## src/rtl/uart_arb_pkg.sv

```systemverilog
// Shared state encoding and counter widths for the UART transmit arbiter.
package uart_arb_pkg;

  localparam logic [0:0] ST_IDLE  = 1'b0;
  localparam logic [0:0] ST_XFER  = 1'b1;

  localparam int BEAT_W   = 8;
  localparam int IDLE_W   = 16;
  localparam int NREQ_MAX = 8;

  typedef logic [BEAT_W-1:0] beat_cnt_t;
  typedef logic [IDLE_W-1:0] idle_cnt_t;

endpackage

```

## src/rtl/uart_tx_arbiter_rr_pick.sv

```systemverilog
// Combinational round-robin picker: first set request searching upward from
// ptr_s+1, wrapping modulo NREQ.
module rr_pick
  import uart_arb_pkg::*;
#(
  parameter int NREQ = 4,
  localparam int PW = $clog2(NREQ)
) (
  input  logic [NREQ-1:0] req_s,
  input  logic [PW-1:0]   ptr_s,
  output logic [NREQ-1:0] win_s,
  output logic [PW-1:0]   win_idx_s,
  output logic            any_s
);

  logic          hit_s;
  logic [PW-1:0] cand_s;

  // Rotating priority search starting just past the previous winner.
  always_comb begin
    win_s     = '0;
    win_idx_s = '0;
    hit_s     = 1'b0;
    cand_s    = '0;
    for (int i = 1; i <= NREQ; i++) begin
      cand_s = PW'((int'(ptr_s) + i) % NREQ);
      if (!hit_s && req_s[cand_s]) begin
        hit_s          = 1'b1;
        win_s[cand_s]  = 1'b1;
        win_idx_s      = cand_s;
      end else begin
        hit_s = hit_s;
      end
    end
  end

  assign any_s = |req_s;

endmodule

```

## src/rtl/uart_tx_arbiter.sv

```systemverilog
// Round-robin arbiter sharing one UART transmit byte stream among NREQ
// message-oriented requesters, with burst limit and stall timeout release.
module uart_tx_arbiter
  import uart_arb_pkg::*;
#(
  parameter int NREQ     = 4,
  parameter int MAXBURST = 16,
  parameter int TIMEOUT  = 1023
) (
  input  logic              clk,
  input  logic              rst_n,
  input  logic [8*NREQ-1:0] req_tdata,
  input  logic [NREQ-1:0]   req_tvalid,
  input  logic [NREQ-1:0]   req_tlast,
  output logic [NREQ-1:0]   req_tready,
  output logic [7:0]        tx_tdata,
  output logic              tx_tvalid,
  input  logic              tx_tready,
  output logic [NREQ-1:0]   grant,
  output logic              busy,
  output logic              timeout_evt
);

  localparam int        PW       = $clog2(NREQ);
  localparam beat_cnt_t BEAT_ONE = BEAT_W'(1);
  localparam beat_cnt_t BEAT_MAX = BEAT_W'(MAXBURST);
  localparam idle_cnt_t IDLE_ONE = IDLE_W'(1);
  localparam idle_cnt_t IDLE_MAX = IDLE_W'(TIMEOUT);

  logic [0:0]      state_r, state_nx_s;
  logic [NREQ-1:0] grant_r, grant_nx_s;
  logic [PW-1:0]   ptr_r, ptr_nx_s;
  beat_cnt_t       beat_cnt_r, beat_nx_s, beat_inc_s;
  idle_cnt_t       idle_cnt_r, idle_nx_s, idle_inc_s;
  logic [7:0]      tx_data_r, tx_data_nx_s;
  logic            tx_valid_r, tx_valid_nx_s;
  logic            busy_r, busy_nx_s;
  logic            tevt_r, tevt_nx_s;

  logic [NREQ-1:0] pick_win_s;
  logic [PW-1:0]   pick_idx_s;
  logic            pick_any_s;

  logic            slot_free_s;
  logic            own_valid_s;
  logic            own_last_s;
  logic [7:0]      own_data_s;
  logic            accept_s;

  rr_pick #(.NREQ(NREQ)) u_pick (
    .req_s     (req_tvalid),
    .ptr_s     (ptr_r),
    .win_s     (pick_win_s),
    .win_idx_s (pick_idx_s),
    .any_s     (pick_any_s)
  );

  // The pointer always holds the current owner's index while in XFER.
  assign slot_free_s = ~tx_valid_r | tx_tready;
  assign own_valid_s = req_tvalid[ptr_r];
  assign own_last_s  = req_tlast[ptr_r];
  assign own_data_s  = req_tdata[{ptr_r, 3'b000} +: 8];
  assign accept_s    = (state_r == ST_XFER) & own_valid_s & slot_free_s;
  assign beat_inc_s  = beat_cnt_r + BEAT_ONE;
  assign idle_inc_s  = idle_cnt_r + IDLE_ONE;

  // Only the owner sees ready, and only while the output slot can take a byte.
  always_comb begin
    req_tready = '0;
    if (state_r == ST_XFER) begin
      req_tready = grant_r & {NREQ{slot_free_s}};
    end else begin
      req_tready = '0;
    end
  end

  // Grant FSM: arbitration, burst/tlast release and stall timeout.
  always_comb begin
    state_nx_s = state_r;
    grant_nx_s = grant_r;
    ptr_nx_s   = ptr_r;
    beat_nx_s  = beat_cnt_r;
    idle_nx_s  = idle_cnt_r;
    tevt_nx_s  = 1'b0;
    case (state_r)
      ST_IDLE: begin
        grant_nx_s = '0;
        if (pick_any_s) begin
          state_nx_s = ST_XFER;
          grant_nx_s = pick_win_s;
          ptr_nx_s   = pick_idx_s;
          beat_nx_s  = '0;
          idle_nx_s  = '0;
        end else begin
          state_nx_s = ST_IDLE;
        end
      end
      ST_XFER: begin
        if (accept_s) begin
          beat_nx_s = beat_inc_s;
          idle_nx_s = '0;
          if (own_last_s || (beat_inc_s == BEAT_MAX)) begin
            state_nx_s = ST_IDLE;
            grant_nx_s = '0;
          end else begin
            state_nx_s = ST_XFER;
          end
        end else if (own_valid_s) begin
          // Stalled by the transmitter, not by the requester.
          idle_nx_s = '0;
        end else begin
          idle_nx_s = idle_inc_s;
          if (idle_inc_s == IDLE_MAX) begin
            state_nx_s = ST_IDLE;
            grant_nx_s = '0;
            tevt_nx_s  = 1'b1;
          end else begin
            state_nx_s = ST_XFER;
          end
        end
      end
      default: begin
        state_nx_s = ST_IDLE;
        grant_nx_s = '0;
      end
    endcase
  end

  // Output register: load on accept, drain when the transmitter takes it.
  always_comb begin
    tx_data_nx_s  = tx_data_r;
    tx_valid_nx_s = tx_valid_r;
    if (accept_s) begin
      tx_data_nx_s  = own_data_s;
      tx_valid_nx_s = 1'b1;
    end else if (tx_tready) begin
      tx_valid_nx_s = 1'b0;
    end else begin
      tx_valid_nx_s = tx_valid_r;
    end
    busy_nx_s = (state_nx_s == ST_XFER) | tx_valid_nx_s;
  end

  // State and output registers.
  always_ff @(posedge clk or negedge rst_n) begin
    if (!rst_n) begin
      state_r    <= ST_IDLE;
      grant_r    <= '0;
      ptr_r      <= PW'(NREQ - 1);
      beat_cnt_r <= '0;
      idle_cnt_r <= '0;
      tx_data_r  <= 8'h00;
      tx_valid_r <= 1'b0;
      busy_r     <= 1'b0;
      tevt_r     <= 1'b0;
    end else begin
      state_r    <= state_nx_s;
      grant_r    <= grant_nx_s;
      ptr_r      <= ptr_nx_s;
      beat_cnt_r <= beat_nx_s;
      idle_cnt_r <= idle_nx_s;
      tx_data_r  <= tx_data_nx_s;
      tx_valid_r <= tx_valid_nx_s;
      busy_r     <= busy_nx_s;
      tevt_r     <= tevt_nx_s;
    end
  end

  assign tx_tdata    = tx_data_r;
  assign tx_tvalid   = tx_valid_r;
  assign grant       = grant_r;
  assign busy        = busy_r;
  assign timeout_evt = tevt_r;

endmodule
```

## config.mk

```make
export PLATFORM = asap7
export DESIGN_NAME = uart_tx_arbiter
export DESIGN_NICKNAME = d
export VERILOG_FILES = /design/src/rtl/uart_arb_pkg.sv /design/src/rtl/uart_tx_arbiter_rr_pick.sv /design/src/rtl/uart_tx_arbiter.sv
export SDC_FILE = /design/constraint.sdc
export NUM_CORES = 1
export LEC_CHECK = 0
export ABC_AREA = 1
export BUFFER_PORTS_ARGS = -buffer_cell BUFx2_ASAP7_75t_R
export CORE_MARGIN = 2.5
export CORE_UTILIZATION = 55
export CORNER = WC
export CTS_BUF_LIST = BUFx4_ASAP7_75t_R BUFx8_ASAP7_75t_R
export DETAILED_ROUTE_END_ITERATION = 10
export GPL_ROUTABILITY_DRIVEN = 0
export GPL_TIMING_DRIVEN = 0
export PLACE_DENSITY = 0.85
export SYNTH_ARGS = -nofsm -noshare
export SYNTH_HDL_FRONTEND = slang
export SYNTH_HIERARCHICAL = 1
export SYNTH_MINIMUM_KEEP_SIZE = 0
export SYNTH_SLANG_ARGS = --single-unit
export TNS_END_PERCENT = 50
```

## constraint.sdc

```tcl
# times in ps, capacitances in fF
create_clock -name clk -period 1108 [get_ports clk]
set_input_delay 221.6 -clock clk [delete_from_list [all_inputs] [get_ports clk]]
set_output_delay 221.6 -clock clk [all_outputs]
set_load 10 [all_outputs]
```

==> impl_metrics.json, run 1 <==
{
  "n_antenna_cell": 0,
  "holdWs_ps": 82.0,
  "synth_seq_cells": 42,
  "yosysMostFrequentCell": "INVx1",
  "critPathMaxFanout": 10,
  "crit_arrival_ps": 701,
  "clockBufferDepth": 2,
  "ys_seq_area_share_pct": 31.6,
  "worstMarginPinSlew_ps": 294,
  "cp-start-kind": "register",
  "via_count": 3735,
  "slew_headroom_pct": 8.24,
  "ant_nets": 0,
  "first_iter_violations": 47,
  "p_per_area_nw_per_um2": 4080,
  "syn-cell-area_sq_um": 50.4,
  "synth_ff_type": "DFFASRHQNx1",
  "die_height_um": 14.6,
  "fmax_mhz": 1560,
  "drv_slew": 0,
  "required_ps": 1168,
  "first_pass_iters": 4,
  "drv_cap": 0,
  "finalSetupViolCount": 0,
  "status": "finished, final reports clean",
  "setup_tns_ps": 0,
  "clock_sinks": 42,
  "synthTopCellsByArea": "DFFASRHQNx1, NOR2x1, INVx1",
  "fin_worst_skew_ps": 6.02,
  "synth-async-reset-ratio_pct": 100,
  "yosysWarnings": 33,
  "critPathCaptureType": "register",
  "rsz0062_at_grt": "false",
  "synth_top_cell_area_share_pct": 31.6,
  "layout-drive-gt1-share_pct": 33.8,
  "drc": 0,
  "viasPerCell": 6.47,
  "clockRootBuffer": "BUFx4",
  "postCtsSetupRepairBufs": 0,
  "cts_tree": "done",
  "synthCells": 399,
  "synthToLayoutAreaGrowth_pct": 17.9,
  "wirelength_um": 1050,
  "synthTopCellsByCount": "INVx1, DFFASRHQNx1, NOR2x1, AO21x1, NAND2x1",
  "coreArea_sq_um": 87.2,
  "max-vdd-ir-drop_mv": 1.25,
  "gr-total-overflow": 0,
  "synth.distinct_cells": 34,
  "die_w_um": 14.6,
  "grt_pass1_wl_um": 1680,
  "hpwl_um": 872,
  "die_area_sq_um": 212,
  "cts_buffers": 5,
  "clk_latency_ps": 84,
  "cellLeakagePower_nw": 585,
  "finalCriticalPeriod_ps": 641,
  "hold_path_class": "reg -> reg",
  "post_cts_resized": 0,
  "syn_area_per_cell_sq_um": 0.126,
  "wirelength_m2_um": 340,
  "nets": 551,
  "ioPinCount": 62,
  "rows": 34,
  "grt_max_degree": 43,
  "cts_max_level": 2,
  "crit_type": "reg -> reg",
  "post_drt_wl_per_cell_um": 1.82,
  "initial_core_util_pct": 57.8,
  "grt_pass1_vias": 3515,
  "io_buffers": 61,
  "cts_hold_buf": 0,
  "track_usage_pct": 5.96,
  "yosysTopAreaCell": "DFFASRHQNx1",
  "fin_crit_sh_pct": 57.9,
  "hold_viol": 0,
  "path_clk_slew_ps": 44,
  "wl_m4_um": 83,
  "route.m3.wl_um": 545
}
report_power, final:
| part | internal (W) | total, W | switching, W |
|---|---|---|---|
| combinational | 0.0000665 | 0.000176 | 0.000109 |
| clock | 0.00000781 | 0.0000210 | 0.0000132 |
| sequential | 0.0000398 | 0.0000461 | 0.00000620 |
| total | 0.000114 | 0.000243 | 0.000128 |
through the flow:
step	utilization [%]	worst slack [ps]	std cells	instance area [sq um]	power (W)
after floorplan	-	520	440	52.2	0.000199
after global placement	67.2	475	569	58.7	0.000221
after detailed placement	67.2	469	569	58.7	0.000223
after CTS	68.2	468	577	59.5	0.000244
after global routing	68.2	442	577	59.5	0.000253
final	68.2	467	577	59.5	0.000243
state kept, by name (all words and copies together) (netlist names):
| signal | cells |
|---|---|
| idle_cnt_r | 16 |
| beat_cnt_r | 8 |
| tx_tdata | 8 |
| grant | 4 |
| ptr_r | 2 |
| busy | 1 |
| state_r | 1 |
| timeout_evt | 1 |
| tx_tvalid | 1 |
path summary, 6_finish.rpt:
kind / end / cells past startpoint / slack [ps] / from
min: beat_cnt_r[6]$_DFFE_PN0P_ / 1 / 82 / beat_cnt_r[6]$_DFFE_PN0P_
max reg2reg: ptr_r[0]$_DFFE_PN1P_ / 13 / 467 / ptr_r[0]$_DFFE_PN1P_
min reg2reg: beat_cnt_r[6]$_DFFE_PN0P_ / 1 / 82 / beat_cnt_r[6]$_DFFE_PN0P_
min in group asynchronous: idle_cnt_r[8]$_DFFE_PN0P_ / 1 / 192 / rst_n
max in group asynchronous: ptr_r[0]$_DFFE_PN1P_ / 1 / 791 / rst_n
max: ptr_r[0]$_DFFE_PN1P_ / 13 / 467 / ptr_r[0]$_DFFE_PN1P_
cell usage in the layout, fill, tap and decap left out, drive strengths merged:
master / Yosys / routed
OR3: 1 / 1
AND2: 27 / 27
AO32: 10 / 10
NAND2: 34 / 34
XOR2: 6 / 6
OR2: 8 / 8
OAI22: 8 / 8
NOR3: 6 / 6
DFFASRHQN: 42 / 42
AND4: 1 / 1
INV: 63 / 66
OA211: 3 / 3
BUF: 26 / 92
AO22: 8 / 8
OAI21: 21 / 21
AOI21: 13 / 13
NAND3: 17 / 17
XNOR2: 3 / 3
NOR2: 50 / 50
OR4: 3 / 3
AND3: 8 / 8
TIEHI: 1 / 42
OA21: 13 / 13
AO21: 27 / 27
layer usage:
| metal | track usage (%) | share of wire (%) |
|---|---|---|
| M7 | 0 | 0 |
| M6 | 0 | 0 |
| M5 | 2.79 | 7.9 |
| M4 | 1.32 | 7.9 |
| M3 | 12.8 | 52 |
| M2 | 12.0 | 32 |
worst max-delay path, cell delays in order (launching register included):
cell and delay (ps):
DFFASRHQNx1 122, INVx1 30, BUFx3 45, BUFx2 60, BUFx12f 42, INVx2 24
AND2x2 41, OAI21x1 39, NAND2x2 31, NOR2x2 56, AOI21x1 29, OAI22x1 25
AND3x1 41, AO21x1 25
final cells by class:
cell class	instances	area, sq um
flip-flops and latches	42	15.9
plain buffers	26	2.46
inverters	63	2.80
multi-input cells	267	29.2
well taps	68	1.98
repair buffers	61	4.45
clock buffers	5	0.510
tie cells	42	1.84
clock inverters	3	0.306
fillers	464	27.8
cell families (layout without fill, tap and decap cells):
logic type / Yosys count / after routing / share of synthesized area [%]
AND/OR/NAND/NOR: 155 / 155 / 32.4
other: 1 / 42 / 0.0867
flip-flops: 42 / 42 / 31.6
AO/OA/AOI/OAI: 103 / 103 / 22.6
XOR/XNOR: 9 / 9 / 2.92
buffers and inverters: 89 / 158 / 10.4
(Power assumes the default switching activity.)
==> inputs of run 2 (changes only) <==
==> constraint.sdc (replaced) <==
# times in ps, capacitances in fF
create_clock -name clk -period 610 [get_ports clk]
set_input_delay 122 -clock clk [delete_from_list [all_inputs] [get_ports clk]]
set_output_delay 122 -clock clk [all_outputs]
set_load 10 [all_outputs]
==> run 2 against run 1 <==
  * Fmax up 14%
  * Global-route usage about the same
  * Sequential power up 80%
  * Sequential share of layout area decreased by 0.065 points
  * Final cell count increased by 0.17%
  * Critical path type unchanged
  * Critical path depth stayed put
  * First-iteration DRC count shrank 23%
  * Flip-flop and latch count unchanged
  * Clock-buffer cell count is the same
==> impl_metrics.json, run 2 (synthesis results as in run 1) <==
{
  "drv_slew": 0,
  "p_per_area_nw_per_um2": 7440,
  "post_drt_wl_per_cell_um": 1.82,
  "gr-total-overflow": 0,
  "grt_pass1_vias": 3535,
  "power_w": 0.000444,
  "coreArea_sq_um": 87.2,
  "fmax_mhz": 1770,
  "n_antenna_cell": 0,
  "cts_hold_buf": 0,
  "clock_sinks": 42,
  "ioPinCount": 62,
  "track_usage_pct": 5.99,
  "drc": 0,
  "die_area_sq_um": 212,
  "final_cell_mix": "BUFx2, INVx1, NOR2x1, DFFASRHQNx1, TIEHIx1",
  "rows": 34,
  "path_clk_slew_ps": 40,
  "cts_buffers": 5,
  "utilization_pct": 68.3,
  "rsz0062_at_grt": "false",
  "crit_type": "reg -> reg",
  "die_height_um": 14.6,
  "clockBufferDepth": 2,
  "nets": 552,
  "clockRootBuffer": "BUFx4",
  "regMostFlops": "idle_cnt_r",
  "cts_tree": "done",
  "grt_max_degree": 43,
  "grt_pass1_wl_um": 1690,
  "path_cells": "INVx1, BUFx3, BUFx12f, BUFx12f, AND2x4, OAI21x1, NAND2x2, INVx1, NOR2x1, NOR2x1, OAI22x1, AND3x1, AO21x1",
  "finalSetupViolCount": 0,
  "viasPerCell": 6.42,
  "slowest_stage": "DFFASRHQNx1",
  "critPathCaptureType": "register",
  "finalCriticalPeriod_ps": 565,
  "required_ps": 671,
  "io_buffers": 61,
  "cellLeakagePower_nw": 587,
  "num-fill-cells": 467,
  "max_stage_delay_ps": 103,
  "fin_worst_skew_ps": 6.12,
  "largest_reg_flops": 16,
  "multi_input_area_sq_um": 29.4,
  "wirelength_um": 1050,
  "setup_tns_ps": 0,
  "status": "finished, final reports clean",
  "final_common_cell": "BUFx2",
  "holdWs_ps": 76.9,
  "layout-drive-gt1-share_pct": 33.9,
  "cp-start-kind": "register",
  "crit_family": "buffers and inverters",
  "ff_latch_area_sq_um": 15.9,
  "hold_viol": 0,
  "first_pass_iters": 3,
  "critPathBufInv": 5,
  "worstMarginPinSlew_ps": 296,
  "via_count": 3713,
  "hpwl_um": 872,
  "hold_path_class": "in -> reg",
  "synthToLayoutAreaGrowth_pct": 18.2,
  "critPathMaxFanout": 19,
  "fin_crit_sh_pct": 92.6,
  "crit_arrival_ps": 626,
  "initial_core_util_pct": 57.8,
  "ant_nets": 0,
  "max-vdd-ir-drop_mv": 2.20,
  "die_w_um": 14.6,
  "first_iter_violations": 36,
  "clk_latency_ps": 84,
  "slew_headroom_pct": 7.43,
  "cts_max_level": 2,
  "drv_cap": 0
}
[run 2: worst paths after layout]
kind	startpoint	to	slack, ps	cells after the start
setup / recovery	ptr_r[0]$_DFFE_PN1P_	ptr_r[0]$_DFFE_PN1P_	45	13
hold / removal	tx_tready	tx_tvalid$_DFF_PN0_	77	3
setup reg to reg	ptr_r[0]$_DFFE_PN1P_	ptr_r[0]$_DFFE_PN1P_	45	13
hold reg to reg	beat_cnt_r[6]$_DFFE_PN0P_	beat_cnt_r[6]$_DFFE_PN0P_	82	1
max in group asynchronous	rst_n	ptr_r[1]$_DFFE_PN1P_	391	1
min in group asynchronous	rst_n	idle_cnt_r[8]$_DFFE_PN0P_	90	1
[run 2: repair_timing]
action                                  in CTS  in global routing
pin swaps                                    1                  0
endpoints found under the setup margin       6                  6
cloned                                       1                  0
resized for setup                            0                  1
setup buffers                                1                  0
[run 2: area by class of cell]
| cell class | count | share of cell area [%] |
|---|---|---|
| multi-input cells | 268 | 49.2 |
| flip-flops and latches | 42 | 26.7 |
| repair buffers | 62 | 7.58 |
| inverters | 63 | 4.69 |
| plain buffers | 25 | 4.01 |
| well taps | 68 | 3.33 |
| tie cells | 42 | 3.08 |
| clock buffers | 5 | 0.856 |
| clock inverters | 3 | 0.513 |
[run 2: per-layer routing]
layer  global-route usage (%)  up-vias  wire length [um]
M4                       1.32       72                84
M2                       12.0     1973               340
M6                          0        2                 0
M3                       12.9      201               545
M7                          0        -                 0
M1                          -     1463                 -
M5                       2.79        2                83
[run 2: worst reg2reg max path, stage by stage (launching register included)]
cell	delay (ps)
DFFASRHQNx1	103
INVx1	25
BUFx3	57
BUFx12f	47
BUFx12f	30
AND2x4	31
OAI21x1	28
NAND2x2	46
INVx1	24
NOR2x1	34
NOR2x1	27
OAI22x1	23
AND3x1	42
AO21x1	25
[run 2: metrics by stage]
| step | instances | area, sq um | setup slack, ps |
|---|---|---|---|
| 6_report | 578 | 59.6 | 45.2 |
| 3_3_place_gp | 569 | 58.7 | -18.9 |
| 5_1_grt | 578 | 59.6 | 20.3 |
| 3_5_place_dp | 569 | 58.7 | -29.5 |
| 4_1_cts | 579 | 59.6 | 5.47 |
| 2_1_floorplan | 440 | 52.2 | 22.3 |
[run 2: power breakdown]
part	leakage [nW]	total (W)	internal (W)	switching, W
Combinational	487	0.000322	0.000122	0.000200
Sequential	85.9	0.0000830	0.0000723	0.0000106
Clock	13.6	0.0000383	0.0000142	0.0000241
Total	587	0.000444	0.000208	0.000235
==> inputs of run 3 (changes only) <==
==> constraint.sdc (replaced) <==
# times in ps, capacitances in fF
create_clock -name clk -period 640 [get_ports clk]
set_input_delay 128 -clock clk [delete_from_list [all_inputs] [get_ports clk]]
set_output_delay 128 -clock clk [all_outputs]
set_load 10 [all_outputs]
==> run 3 against run 2 <==
  * First-iteration DRC count shrank 2.8%
  * Flip-flop and latch count unchanged
  * Global-route usage about the same
  * Clock skew grew 0.46 ps
  * Worst hold slack gained 5.2 ps
==> impl_metrics.json, run 3 (synthesis results as in run 1) <==
{
  "drv_cap": 0,
  "required_ps": 701,
  "crit_family": "buffers and inverters",
  "post_drt_wl_per_cell_um": 1.82,
  "hp-start": "beat_cnt_r[6]$_DFFE_PN0P_",
  "cts_max_level": 2,
  "viasPerCell": 6.40,
  "fin_cells": 578,
  "r2r_start": "ptr_r[0]$_DFFE_PN1P_",
  "io_buffers": 61,
  "coreArea_sq_um": 87.2,
  "p_per_area_nw_per_um2": 7060,
  "r2r_cells": 13,
  "cp-start-kind": "register",
  "critPathBufInv": 5,
  "via_count": 3702,
  "grt_pass1_vias": 3522,
  "power_frac_seq_pct": 18.8,
  "max-vdd-ir-drop_mv": 2.17,
  "synthToLayoutAreaGrowth_pct": 18.1,
  "worstHoldEndpoint": "beat_cnt_r[6]$_DFFE_PN0P_",
  "p_switching_w": 0.000222,
  "worstMarginPinSlew_ps": 293,
  "whs_path_depth": 1,
  "cts_buffers": 5,
  "drc": 0,
  "path_clk_slew_ps": 44,
  "drv_slew": 0,
  "slowest_stage": "DFFASRHQNx1",
  "first_pass_iters": 4,
  "grt_pass1_wl_um": 1680,
  "switching_share_pct": 52.7,
  "regMostFlops": "idle_cnt_r",
  "rows": 34,
  "largest_reg_flops": 16,
  "finalCriticalPeriod_ps": 612,
  "fmax_mhz": 1630,
  "final_common_cell": "BUFx2",
  "route.m3.wl_um": 547,
  "fin_crit_sh_pct": 95.7,
  "clockRootBuffer": "BUFx4",
  "first_iter_violations": 35,
  "status": "finished, final reports clean",
  "final_cell_mix": "BUFx2, INVx1, NOR2x1, DFFASRHQNx1, TIEHIx1",
  "ioPinCount": 62,
  "wirelength_um": 1050,
  "ant_nets": 0,
  "n_antenna_cell": 0,
  "r2r_slack_ps": 28,
  "critPathMaxFanout": 10,
  "hpwl_um": 872,
  "hold_viol": 0,
  "path_cells": "INVx1, BUFx3, BUFx2, BUFx12f, INVx2, AND2x2, OAI21x1, NAND2x2, NOR2x2, AOI21x1, OAI22x1, AND3x1, AO21x1",
  "crit_type": "reg -> reg",
  "finalSetupViolCount": 0,
  "clockBufferDepth": 2,
  "wirelength_m2_um": 335,
  "hold_path_class": "reg -> reg",
  "clk_latency_ps": 84,
  "die_area_sq_um": 212,
  "initial_core_util_pct": 57.8,
  "gr-total-overflow": 0,
  "r2r-end": "ptr_r[0]$_DFFE_PN1P_",
  "crit_arrival_ps": 674,
  "power_frac_clock_pct": 8.7,
  "setup_tns_ps": 0,
  "track_usage_pct": 5.97,
  "crit_cells": 13,
  "pwr-share-comb_pct": 72.5,
  "cts_hold_buf": 0,
  "critPathCaptureType": "register",
  "cellLeakagePower_nw": 586,
  "grt_max_degree": 43,
  "slew_headroom_pct": 8.36,
  "fin_worst_skew_ps": 6.58,
  "max_stage_delay_ps": 103,
  "rsz0062_at_grt": "false",
  "wl_m4_um": 85,
  "cts_tree": "done",
  "place_inst": 569,
  "nets": 552,
  "p_int_w": 0.000198,
  "layout-drive-gt1-share_pct": 33.9,
  "die_w_um": 14.6,
  "die_height_um": 14.6,
  "clock_sinks": 42
}
==> run 3: changes by cell type in the layout (fill, tap and decap cells not counted), sizes merged <==
cell	change
NOR2	-1
BUF	+1
==> run 3: how the worst max path moves through the flow <==
stage,slack [ps],endpoint,start
2_1_floorplan,52,ptr_r[0]$_DFFE_PN1P_,ptr_r[0]$_DFFE_PN1P_
3_3_place_gp,11,ptr_r[0]$_DFFE_PN1P_,ptr_r[0]$_DFFE_PN1P_
3_5_place_dp,0.5,ptr_r[0]$_DFFE_PN1P_,ptr_r[0]$_DFFE_PN1P_
4_1_cts,29,ptr_r[0]$_DFFE_PN1P_,ptr_r[0]$_DFFE_PN1P_
5_1_grt,5,ptr_r[0]$_DFFE_PN1P_,ptr_r[0]$_DFFE_PN1P_
6_report,28,ptr_r[0]$_DFFE_PN1P_,ptr_r[0]$_DFFE_PN1P_
==> run 3: power groups by stage <==
stage	Combinational [W]	Sequential (W)	Clock, W
floorplan	0.000264	0.0000800	0
global placement	0.000301	0.0000810	0
detailed placement	0.000304	0.0000814	0
CTS	0.000307	0.0000791	0.0000365
global route	0.000320	0.0000801	0.0000381
finish	0.000305	0.0000791	0.0000365
==> run 3: stage by stage <==
step	utilization, %	power (W)	area (sq um)	hold WS [ps]	worst slack [ps]
after floorplan	-	0.000344	52.2	79.1	52.3
after global placement	67.2	0.000382	58.7	82.9	11.1
after detailed placement	67.2	0.000386	58.7	83.7	0.514
after CTS	68.3	0.000422	59.6	82.8	29.0
after global routing	68.3	0.000438	59.6	83.7	4.90
final	68.3	0.000420	59.6	82.0	27.5
==> run 3: area by class of cell <==
type	instances	area, sq um
tap	68	1.98
timing repair buffer	62	4.52
clock inverter	3	0.306
inverter	63	2.80
tie	42	1.84
sequential	42	15.9
buffer	26	2.46
clock buffer	5	0.510
fill	466	27.7
multi-input combinational	267	29.2
==> run 3: routing by layer <==
metal	GRT usage, %	vias to the layer above	share of wire, %
M1	-	1462	-
M2	12.0	1970	32
M3	12.8	196	52
M4	1.32	70	8.1
M5	2.79	2	7.9
M6	0	2	0
M7	0	-	0
==> run 3: repair_timing <==
item                       in CTS  in global routing
gates resized for setup         0                  0
setup buffers                   1                  0
setup endpoints to repair       1                  0
